[config.mk]
export PLATFORM = asap7
export DESIGN_NAME = subleq_core
export DESIGN_NICKNAME = d
export VERILOG_FILES = /design/src/rtl/subleq_pkg.sv /design/src/rtl/subleq_alu.sv /design/src/rtl/subleq_core.sv
export SDC_FILE = /design/constraint.sdc
export NUM_CORES = 1
export LEC_CHECK = 0
export BUFFER_PORTS_ARGS = -buffer_cell BUFx2_ASAP7_75t_R
export CORE_MARGIN = 1.5
export CORE_UTILIZATION = 35
export CORNER = WC
export DETAILED_ROUTE_END_ITERATION = 10
export PLACE_DENSITY = 0.66
export RECOVER_POWER = 100
export SLEW_MARGIN = 5
export SYNTH_ARGS = -nofsm -noshare
export SYNTH_HDL_FRONTEND = slang
export SYNTH_HIERARCHICAL = 1
export SYNTH_MINIMUM_KEEP_SIZE = 0
export SYNTH_SLANG_ARGS = --single-unit
[constraint.sdc]
# times in ps, capacitances in fF
create_clock -name clk -period 1240 [get_ports clk]
set_input_delay 186 -clock clk [delete_from_list [all_inputs] [get_ports clk]]
set_output_delay 186 -clock clk [all_outputs]
set_load 1 [all_outputs]
[src/rtl/subleq_pkg.sv]
// Shared definitions for the SUBLEQ core: default widths, FSM state encoding
// and the branch-to-self halt test.
package subleq_pkg;

  localparam int DEF_DATA_W = 8;
  localparam int DEF_ADDR_W = 8;

  typedef enum logic [2:0] {
    S_IDLE,
    S_FETCH_A,
    S_FETCH_B,
    S_FETCH_C,
    S_READ_A,
    S_READ_B,
    S_WRITE_B,
    S_HALT
  } state_e;

  // A taken branch whose target is the current instruction halts the core.
  function automatic logic is_halt(
    input logic        leq,
    input logic [31:0] tgt,
    input logic [31:0] cur_pc
  );
    return leq && (tgt == cur_pc);
  endfunction

endpackage

[src/rtl/subleq_alu.sv]
// SUBLEQ subtractor: diff = b - a (mod 2^DATA_W), leq = diff <= 0 signed.
// Ports: a (mem[A]), b (mem[B]) in; diff, leq out.
module subleq_alu
  import subleq_pkg::*;
#(
  parameter int DATA_W = DEF_DATA_W
) (
  input  logic [DATA_W-1:0] a,
  input  logic [DATA_W-1:0] b,
  output logic [DATA_W-1:0] diff,
  output logic              leq
);

  assign diff = b - a;
  assign leq  = diff[DATA_W-1] | (diff == '0);

endmodule

[src/rtl/subleq_core.sv]
// SUBLEQ core: mem[B] -= mem[A]; branch to C if result <= 0, else pc += 3.
// Ports: clk/res, start/busy/halted, pc, req/ack memory bus, instr_cnt.
// Macro SUBLEQ_PERF_EN enables the saturating retired-instruction counter.
module subleq_core
  import subleq_pkg::*;
#(
  parameter int              DATA_W   = DEF_DATA_W,
  parameter int              ADDR_W   = DEF_ADDR_W,
  parameter logic [ADDR_W-1:0] RESET_PC = '0
) (
  input  logic              clk,
  input  logic              res,
  input  logic              start,
  output logic              busy,
  output logic              halted,
  output logic [ADDR_W-1:0] pc,
  output logic              mem_req,
  output logic              mem_we,
  output logic [ADDR_W-1:0] mem_addr,
  output logic [DATA_W-1:0] mem_wdata,
  input  logic [DATA_W-1:0] mem_rdata,
  input  logic              mem_ack,
  output logic [31:0]       instr_cnt
);

  state_e state_q, state_d;

  logic [ADDR_W-1:0] pc_q, pc_d;
  logic [ADDR_W-1:0] opa_q, opa_d;
  logic [ADDR_W-1:0] opb_q, opb_d;
  logic [ADDR_W-1:0] opc_q, opc_d;
  logic [DATA_W-1:0] va_q, va_d;
  logic [DATA_W-1:0] vb_q, vb_d;

  logic [DATA_W-1:0] diff;
  logic              leq;
  logic              halt_hit;

  subleq_alu #(.DATA_W(DATA_W)) u_alu (
    .a    (va_q),
    .b    (vb_q),
    .diff (diff),
    .leq  (leq)
  );

  assign halt_hit = is_halt(leq, 32'(opc_q), 32'(pc_q));

  always_ff @(posedge clk or posedge res) begin
    if (res) begin
      state_q <= S_IDLE;
      pc_q    <= RESET_PC;
      opa_q   <= '0;
      opb_q   <= '0;
      opc_q   <= '0;
      va_q    <= '0;
      vb_q    <= '0;
    end else begin
      state_q <= state_d;
      pc_q    <= pc_d;
      opa_q   <= opa_d;
      opb_q   <= opb_d;
      opc_q   <= opc_d;
      va_q    <= va_d;
      vb_q    <= vb_d;
    end
  end

  // Bus outputs are decoded from registered state only, so they
  // stay stable across wait cycles and drop to zero on reset.
  always_comb begin
    state_d   = state_q;
    pc_d      = pc_q;
    opa_d     = opa_q;
    opb_d     = opb_q;
    opc_d     = opc_q;
    va_d      = va_q;
    vb_d      = vb_q;
    mem_req   = 1'b0;
    mem_we    = 1'b0;
    mem_addr  = '0;
    mem_wdata = '0;
    unique case (state_q)
      S_IDLE, S_HALT: begin
        if (start) begin
          state_d = S_FETCH_A;
          pc_d    = RESET_PC;
        end
      end
      S_FETCH_A: begin
        mem_req  = 1'b1;
        mem_addr = pc_q;
        if (mem_ack) begin
          opa_d   = mem_rdata[ADDR_W-1:0];
          state_d = S_FETCH_B;
        end
      end
      S_FETCH_B: begin
        mem_req  = 1'b1;
        mem_addr = pc_q + ADDR_W'(1);
        if (mem_ack) begin
          opb_d   = mem_rdata[ADDR_W-1:0];
          state_d = S_FETCH_C;
        end
      end
      S_FETCH_C: begin
        mem_req  = 1'b1;
        mem_addr = pc_q + ADDR_W'(2);
        if (mem_ack) begin
          opc_d   = mem_rdata[ADDR_W-1:0];
          state_d = S_READ_A;
        end
      end
      S_READ_A: begin
        mem_req  = 1'b1;
        mem_addr = opa_q;
        if (mem_ack) begin
          va_d    = mem_rdata;
          state_d = S_READ_B;
        end
      end
      S_READ_B: begin
        mem_req  = 1'b1;
        mem_addr = opb_q;
        if (mem_ack) begin
          vb_d    = mem_rdata;
          state_d = S_WRITE_B;
        end
      end
      S_WRITE_B: begin
        mem_req   = 1'b1;
        mem_we    = 1'b1;
        mem_addr  = opb_q;
        mem_wdata = diff;
        if (mem_ack) begin
          if (halt_hit) begin
            state_d = S_HALT;
          end else begin
            state_d = S_FETCH_A;
            pc_d    = leq ? opc_q : pc_q + ADDR_W'(3);
          end
        end
      end
      default: state_d = S_IDLE;
    endcase
  end

  assign busy   = (state_q != S_IDLE) && (state_q != S_HALT);
  assign halted = (state_q == S_HALT);
  assign pc     = pc_q;

`ifdef SUBLEQ_PERF_EN
  logic [31:0] cnt_q, cnt_d;

  always_comb begin
    cnt_d = cnt_q;
    if (state_q == S_WRITE_B && mem_ack && cnt_q != '1) begin
      cnt_d = cnt_q + 32'd1;
    end
  end

  always_ff @(posedge clk or posedge res) begin
    if (res) cnt_q <= '0;
    else     cnt_q <= cnt_d;
  end

  assign instr_cnt = cnt_q;
`else
  assign instr_cnt = '0;
`endif

endmodule

==> results of run 1 <==
-- cell families (layout without fill, tap and decap cells) --
group / count (synthesis) / after routing / synth area share
AO/OA/AOI/OAI: 137 / 137 / 0.248
AND/OR/NAND/NOR: 131 / 131 / 0.215
buffers and inverters: 124 / 112 / 0.127
flip-flops: 51 / 51 / 0.330
XOR/XNOR: 22 / 22 / 0.0608
adder cells (fa/ha/maj): 7 / 7 / 0.0169
other: 2 / 83 / 0.00150
-- power by group --
part	switching, µW	total, µW	leakage, µW	internal (µW)
clock network	12.7	24.2	0.0189	11.5
logic	109	226	0.433	116
registers	17.9	83.7	0.132	65.6
total	140	334	0.584	194
-- final timing paths --
check | start | to | slack [ps]
worst min register to register | va_q[1]$_DFFE_PP0P_ | va_q[1]$_DFFE_PP0P_ | 102
max in group asynchronous | res | vb_q[4]$_DFFE_PP0P_ | 863
min in group asynchronous | res | pc[1]$_DFFE_PP0P_ | 152
worst min-delay path | va_q[1]$_DFFE_PP0P_ | va_q[1]$_DFFE_PP0P_ | 102
worst max register to register | va_q[0]$_DFFE_PP0P_ | pc[4]$_DFFE_PP0P_ | 341
worst max-delay path | va_q[0]$_DFFE_PP0P_ | pc[4]$_DFFE_PP0P_ | 341
-- state kept, by name, indices dropped and copies added (netlist names) --
name,flops
opa_q,8
opb_q,8
opc_q,8
pc,8
va_q,8
vb_q,8
state_q,3
-- critical path, stage by stage (launching register included) --
cell,delay [ps]
DFFASRHQNx1,104
INVx1,29
INVx1,26
OR2x2,42
FAx1,56
INVx1,30
MAJx2,46
AO221x1,52
NAND3x1,32
AND5x1,64
AO211x2,77
INVx1,62
OR5x1,121
NAND2x1,80
OA22x2,49
-- through the flow --
| step | area (µm²) | util | hold WS (ps) |
|---|---|---|---|
| global route | 64.2 | 0.392 | 106 |
| detailed placement | 63.2 | 0.386 | 103 |
| CTS | 64.2 | 0.392 | 103 |
| global placement | 63.2 | 0.386 | 102 |
| floorplan | 62.1 | - | 89.6 |
| finish | 64.2 | 0.392 | 102 |
-- layer usage --
metal	GRT usage	part of all wire	routed length, µm	up-vias
M1	-	-	-	1604
M4	0.0179	0.095	123	60
M7	0	0	0	-
M3	0.119	0.47	605	275
M5	0.0132	0.036	47	0
M2	0.148	0.40	518	2379
M6	0	0	0	0
-- area by class of cell --
class | count | area, µm²
multi-input cells | 297 | 31.6
flip-flops and latches | 51 | 19.3
inverters | 61 | 2.68
fillers | 827 | 99.6
clock buffers | 7 | 0.919
tie cells | 83 | 3.63
repair buffers | 43 | 3.13
well taps | 94 | 2.74
clock inverters | 1 | 0.117
-- layout by cell type (no fill, tap or decap), types with 6 or more instances in the layout --
master / Yosys / layout
BUFx2: 57 / 43
AND5x1: 6 / 6
OR3x1: 15 / 15
AO221x1: 6 / 6
OAI21x1: 9 / 9
AO21x1: 43 / 43
XOR2x2: 12 / 12
INVx1: 60 / 60
DFFASRHQNx1: 51 / 51
OA21x2: 54 / 54
NOR2x1: 6 / 6
TIELOx1: 1 / 32
AND3x1: 9 / 9
AND2x2: 22 / 22
NAND2x1: 44 / 44
MAJx2: 6 / 6
OR2x2: 6 / 6
TIEHIx1: 1 / 51
OA211x2: 11 / 11
OR4x1: 6 / 6
XNOR2x2: 8 / 8
AND4x1: 7 / 7
-- cell usage after synthesis, drive strengths merged, types with 2 or more instances --
cell,n
OR3,15
MAJ,6
AND4,7
OAI21,9
OR4,6
NAND2,44
AO32,3
AND3,9
OA211,11
XOR2,12
OR2,6
NAND3,2
BUF,63
OA22,2
AND5,6
INV,61
AND2,22
XNOR2,10
NOR2,6
AO221,6
AO21,43
OR5,3
AOI21,4
DFFASRHQN,51
OA21,54
NOR3,5
OA31,2
==> run metrics, run 1 <==
crit end category flop; Synth area leaders DFFASRHQNx1, OA21x2, BUFx2, NAND2x1, AO21x1; antenna viol nets, final 0; routability cong. roughly 0.58; Die Wd 15.9 µm; CTS clk-pin slew, worst paths ~43 ps; Hold-fix buffers, CTS 0; Die Area between 200 and 300 µm²; Worst Path Max Fanout 14; Core ar. 164 µm²; Clock Tree Root BUFx4; Yosys warning total 33; Seq/Total Area, Yosys 0.330; CP required 1300 ps; Hold Path Stages 2; status complete, no violations; critical path type reg2reg; Final setup viols 0; Worst slew margin 0.240; initial drt markers 150; worst slack, placed 349 ps; Global Route Usage Sum 0.0612; setup repair bufs after CTS 0; Pwr Density between 5000 and 6000 nW/µm²; post-synth top area share 0.330; clock buffer depth 2; Arr. time, crit path 959 ps; CTS tree done; DR pass1 iterations 4; leading area contributor after synthesis DFFASRHQNx1; # Max-Cap Violations 0; Num CTS Buffers 5; peak supply drop 0.00101 V; vias in the first global route 3,890; RSZ-0062 raised after global routing no; final worst path period share 0.725; Skew-Pair Late Insertion Delay 85 ps; number of synthesized register bits 51; Sink Count just over 50; Buffers on Ports 39; Final nets 555; Final Max Slew Viols 0; IO Count 72; Resize count post-CTS 0; final hold vios 0; via count 4,318; Avg Vias per Cell 6.78; Async SR Flop Fraction 1.00; Mapped Area 58.5 µm²; die height 15.9 µm; Setup WS post-layout 341 ps; H-tree depth 2; HP Class reg2reg; drt total wl 1.29 mm; Syn Area/Cell 0.123 µm²; proportion of layout cells with a drive suffix above 1 0.326; WL/cell 2.03 µm; R2R cell count 14; gr ovfl total 0; Least-Margin Pin Slew between 200 and 250 ps; antenna cell count 0; Max Clock Freq 1.11 GHz; HPWL Detailed slightly below 1 mm; clock skew 5.94 ps; post-synthesis cell type count 39; first-pass GRT wire length a little under 2 mm; final cell count without fillers 637; Row Count 47; initial core utilization 0.357; placed cells 629; setup total negative slack 0 ps; synthesized instance count between 400 and 500; most used flip-flop cell after synthesis DFFASRHQNx1; largest net degree at the start of global routing 36; Final Power 334 µW; post-route minimum period 899 ps; Remaining DRCs 0; Area growth, synth to finish 9.72%; Pleak about 0.58 µW; crit path launch type flop
No activity file was read; power rests on OpenSTA's default activity.
==> inputs of run 2 (changes only) <==
clock period = 880 ps   (was 1240 ps; I/O delays follow)
==> run 2 against run 1 <==
  * Wire length down 1.5%
  * Clock power up 7%
  * Count of clock-buffer cells in the layout down 1
  * Global-route usage about the same
  * Non-clock buffer count up 2
  * Hold slack worse by 15 ps
  * Combinational power up 42%
  * The flow now finishes with violations (max-slew violations)
  * Die area unchanged
==> run metrics, run 2 (synthesis gave the netlist of run 1 again) <==
Remaining DRCs 0 (unchanged); failing checks max-slew violations; drt total wl 1.27 mm (-1.5%); Core Util, Final 0.391 (-0.00142); DR pass1 iterations 4 (unchanged); Max Clock Freq 1.25 GHz (+12%); CTS tree done; Hold-fix buffers, CTS 0 (unchanged); HP Class in2reg; R2R cell count 14 (unchanged); Resize count post-CTS 0 (unchanged); Clock Tree Root BUFx4; setup total negative slack 0 ps (unchanged); WL M4 125 µm (+1.6%); wire length on M2 500 µm (-3.5%); clock buffer depth 2 (unchanged); Area growth, synth to finish 9.32%; Sink Count 51 (unchanged); Die Wd 15.9 µm (unchanged); Final Max Slew Viols 34 (+34); CTS clk-pin slew, worst paths 43 ps (about the same); die height 15.9 µm (unchanged); WL/cell 2.00 µm (-1.7%); peak supply drop 0.00176 V (+73%); Worst Path Max Fanout 11 (-3); Global Route Usage Sum 0.0613 (+0.0000974); post-route minimum period 802 ps (-97.2 ps); Reg power frac 0.251 (about the same); Net Sw Power 195 µW (+39%); HPWL Detailed 965 µm (-1.7%); Num CTS Buffers 5 (unchanged); routability cong. 0.561 (-3.8%); Hold EP opc_q[6]$_DFFE_PP0P_; worst slack, placed 81.6 ps (-268 ps); largest net degree at the start of global routing 34 (-5.6%); initial drt markers 128 (-15%); Hold Path Stages 2 (unchanged); WHS 86.7 ps (-15.4 ps); reg2reg setup slack 78 ps (-263 ps); most common cell after layout, fill and taps aside INVx1; final hold vios 0 (unchanged); Final nets 557 (+0.36%); final worst path period share 0.911 (+0.186); Switching Fraction 0.420 (+0.00132); clock skew 5.78 ps (-0.162 ps); CP required 940 ps (-360 ps); gr ovfl total 0 (unchanged); RSZ-0062 raised after global routing no; clock network fraction of total power 0.056 (-0.017); worst r2r src va_q[0]$_DFFE_PP0P_; Final setup viols 0 (unchanged); setup repair bufs after CTS 0 (unchanged); Avg Vias per Cell 6.66 (-1.8%); crit end category flop; initial core utilization 0.357 (unchanged); Row Count 47 (unchanged); Setup WS post-layout 78.4 ps (-263 ps); combinational power share 0.693 (+0.016); Pleak 0.577 µW (-1.1%); H-tree depth 2 (unchanged); worst setup path startpoint va_q[0]$_DFFE_PP0P_; Arr. time, crit path 862 ps (-97 ps); via count 4,247 (-1.6%); area occupied by registers 19.3 µm² (unchanged); IO Count 72 (unchanged); FF-to-FF End pc[4]$_DFFE_PP0P_; top layer in use M5; Least-Margin Pin Slew 460 ps (+217 ps); critical path type reg2reg; proportion of layout cells with a drive suffix above 1 0.327 (+0.00124); placed cells 631 (+0.32%); Fill cells 872 (+5.4%); Die Area 254 µm² (unchanged); antenna cell count 0 (unchanged); crit path launch type flop; area occupied by multi-input gates 31.6 µm² (unchanged); M3 wire len 612 µm (+1.2%); first-pass GRT wire length 2.01 mm (+1.7%); Skew-Pair Late Insertion Delay 84 ps (about the same); final cell count without fillers 638 (+0.16%); most frequent cells in the layout INVx1, OA21x2, DFFASRHQNx1, TIEHIx1, BUFx2; Buffers on Ports 39 (unchanged); Hold Path Origin mem_rdata[6]; status finished with violations; # Max-Cap Violations 0 (unchanged); Worst slew margin -0.437 (-0.678); vias in the first global route 3,964 (+1.9%); Core ar. 164 µm² (unchanged); Cell Int Power 269 µW (+39%); antenna viol nets, final 0 (unchanged); Pwr Density 7250 nW/µm² (+39%)
==> run 2: area by class of cell <==
class / instances / area share
Inverter: 61 / 0.0419
Multi-Input combinational cell: 297 / 0.495
Timing Repair Buffer: 45 / 0.0513
Clock inverter: 1 / 0.00114
Clock buffer: 6 / 0.00912
Tie cell: 83 / 0.0568
Sequential cell: 51 / 0.302
Tap cell: 94 / 0.0429
==> run 2: worst max path at each step <==
stage	to	slack [ps]
finish	pc[4]$_DFFE_PP0P_	78
global route	pc[4]$_DFFE_PP0P_	49
CTS	pc[4]$_DFFE_PP0P_	74
detailed placement	pc[4]$_DFFE_PP0P_	82
global placement	pc[4]$_DFFE_PP0P_	91
floorplan	pc[6]$_DFFE_PP0P_	132
==> run 2: layer usage <==
metal  vias to the layer above  GRT usage
M1                        1608          -
M2                        2334      0.144
M3                         258      0.124
M4                          47     0.0190
M5                           0     0.0106
M6                           0          0
M7                           -          0
==> run 2: metrics by stage <==
| step | power [µW] | area, µm² |
|---|---|---|
| after floorplan | 399 | 62.1 |
| after global placement | 437 | 63.3 |
| after detailed placement | 441 | 63.3 |
| after CTS | 466 | 64.0 |
| after global routing | 486 | 64.0 |
| final | 464 | 64.0 |
==> run 2: power groups by stage <==
stage	clock, µW	sequential (µW)	combinational [µW]
after CTS	26.4	116	323
after global placement	0	118	319
after floorplan	0	109	290
final	26.0	117	321
after global routing	28.0	119	340
after detailed placement	0	118	322
==> run 2: critical path: stages (launching register included) <==
cell	delay, ps
DFFASRHQNx1	104
INVx1	30
INVx1	27
OR2x2	42
FAx1	55
INVx1	31
MAJx2	46
AO221x1	52
NAND3x1	31
AND5x1	63
AO211x2	44
INVx1	16
OR5x1	109
NAND2x1	79
OA22x2	49
==> inputs of run 3 (changes only) <==
clock period = 830 ps   (was 880 ps; I/O delays follow)
==> run 3 against run 2 <==
  * The flow still finishes with violations (max-slew violations)
  * Cell count rose by 0.31%
  * Wire length is 0.94% lower
  * Clock skew increased by 0.48 ps
  * Critical path depth stayed put
  * Worst setup slack worse by 26 ps
  * Power is 6.2% higher
  * Via count rose by 0.87%
  * Critical path type unchanged
  * Critical endpoint unchanged
==> run metrics, run 3 (synthesis gave the netlist of run 1 again) <==
Clock Tree Root BUFx4; clock network fraction of total power 0.056 (about the same); critical path's top delay family simple AND/OR/NAND/NOR gates; Net Sw Power 207 µW (+6.1%); combinational power share 0.692 (about the same); Reg power frac 0.253 (+0.002); failing checks max-slew violations; initial drt markers 124 (-3.1%); proportion of layout cells with a drive suffix above 1 0.330 (+0.00246); Buffers on Ports 39 (unchanged); Skew-Pair Late Insertion Delay 86 ps (+2 ps); HP Class in2reg; Pleak 0.580 µW (+0.43%); Final setup viols 0 (unchanged); Die Area 254 µm² (unchanged); status finished with violations; Hold-fix buffers, CTS 0 (unchanged); DR pass1 iterations 3 (-1); WHS 80.2 ps (-6.53 ps); Final Power 493 µW (+6.2%); H-tree depth 2 (unchanged); Cell Int Power 285 µW (+6.2%); Worst slew margin -0.460 (-0.0224); most frequent cells in the layout INVx1, OA21x2, DFFASRHQNx1, TIEHIx1, BUFx2; Final nets 559 (+0.36%); gr ovfl total 0 (unchanged); peak supply drop 0.00221 V (+26%); Area growth, synth to finish 9.57%; placed cells 633 (+0.32%); Sink Count 51 (unchanged); final hold vios 0 (unchanged); setup total negative slack 0 ps (unchanged); initial core utilization 0.357 (unchanged); critical path type reg2reg; Top cell by count, worst path INVx1; CTS tree done; routability cong. 0.562 (+0.11%); first-pass GRT wire length 1.98 mm (-1.7%); crit path launch type flop; Remaining DRCs 0 (unchanged); post-route minimum period 778 ps (-23.9 ps); final cell count without fillers 640 (+0.31%); Arr. time, crit path 837 ps (-24 ps); HPWL Detailed 961 µm (-0.49%); clock skew 6.27 ps (+0.484 ps); CP required 890 ps (-50 ps); Resize count post-CTS 0 (unchanged); die height 15.9 µm (unchanged); vias in the first global route 3,867 (-2.4%); antenna viol nets, final 0 (unchanged); critical path, cell by cell INVx1, INVx1, OR2x2, FAx1, INVx1, MAJx2, AO221x1, NAND3x1, AND5x1, AO211x2, INVx1, OR5x1, NAND2x1, OA22x2; Global Route Usage Sum 0.0606 (-0.000659); clock buffer depth 2 (unchanged); Core ar. 164 µm² (unchanged); IO Count 72 (unchanged); via count 4,284 (+0.87%); Crit-path slowest cell DFFASRHQNx1; Num CTS Buffers 5 (unchanged); RSZ-0062 raised after global routing no; setup repair bufs after CTS 0 (unchanged); Buf/Inv on CP 4 (unchanged); critical path's largest stage delay 104 ps (-5 ps); Die Wd 15.9 µm (unchanged); Avg Vias per Cell 6.69 (+0.56%); Pwr Density 7680 nW/µm² (+5.9%); crit end category flop; largest net degree at the start of global routing 36 (+5.9%); Least-Margin Pin Slew 467 ps (+7.17 ps); Max Clock Freq 1.29 GHz (+3.1%); # Max-Cap Violations 0 (unchanged); CTS clk-pin slew, worst paths 44 ps (about the same); most common cell after layout, fill and taps aside INVx1; Final Max Slew Viols 36 (+5.9%); drt total wl 1.26 mm (-0.94%); Switching Fraction 0.420 (about the same); Row Count 47 (unchanged); final worst path period share 0.937 (+0.0261); antenna cell count 0 (unchanged); Worst Path Max Fanout 7 (-4); WL/cell 1.97 µm (-1.3%)
run 3: through the flow:
| stage | worst slack, ps | util | instance area [µm²] |
|---|---|---|---|
| after floorplan | 81.9 | - | 62.1 |
| after global placement | 66.2 | 0.388 | 63.5 |
| after detailed placement | 54.7 | 0.388 | 63.5 |
| after CTS | 50.4 | 0.392 | 64.1 |
| after global routing | 25.9 | 0.391 | 64.1 |
| final | 52.2 | 0.391 | 64.1 |
run 3: worst paths after layout:
check / cells past startpoint / endpoint / start / slack [ps]
worst min-delay path: 2 / opc_q[3]$_DFFE_PP0P_ / mem_rdata[3] / 80
worst max register to register: 14 / pc[4]$_DFFE_PP0P_ / va_q[0]$_DFFE_PP0P_ / 52
min in group asynchronous: 2 / pc[1]$_DFFE_PP0P_ / res / 161
worst max-delay path: 14 / pc[4]$_DFFE_PP0P_ / va_q[0]$_DFFE_PP0P_ / 52
max in group asynchronous: 3 / vb_q[7]$_DFFE_PP0P_ / res / 437
worst min register to register: 2 / va_q[0]$_DFFE_PP0P_ / va_q[0]$_DFFE_PP0P_ / 103
run 3: layer usage:
metal  GRT usage  routed length, µm  vias to the layer above
M7      0.000687                  1                        -
M1             -                  -                     1613
M3         0.120                606                      244
M5       0.00977                 29                        2
M4        0.0176                114                       47
M2         0.146                509                     2376
M6             0                  0                        2
run 3: worst register-to-register path, stage by stage (launching register included):
cell and delay, ps:
DFFASRHQNx1 104, INVx1 29, INVx1 26, OR2x2 43
FAx1 55, INVx1 30, MAJx2 46, AO221x1 52
NAND3x1 32, AND5x1 63, AO211x2 45, INVx1 17
OR5x1 93, NAND2x1 70, OA22x2 49
run 3: area by class of cell:
class                           count  area, µm²
Clock buffer                        6      0.583
Clock inverter                      1     0.0729
Fill cell                         855       99.7
Inverter                           61       2.68
Multi-Input combinational cell    297       31.6
Sequential cell                    51       19.3
Tap cell                           94       2.74
Tie cell                           83       3.63
Timing Repair Buffer               47       3.43
run 3: power by group through the flow:
stage / Sequential (µW) / Combinational (µW) / Clock, µW
6_report: 125 / 341 / 27.4
5_1_grt: 126 / 359 / 30.0
4_1_cts: 124 / 342 / 28.0
3_5_place_dp: 126 / 342 / 0
3_3_place_gp: 126 / 338 / 0
2_1_floorplan: 116 / 308 / 0
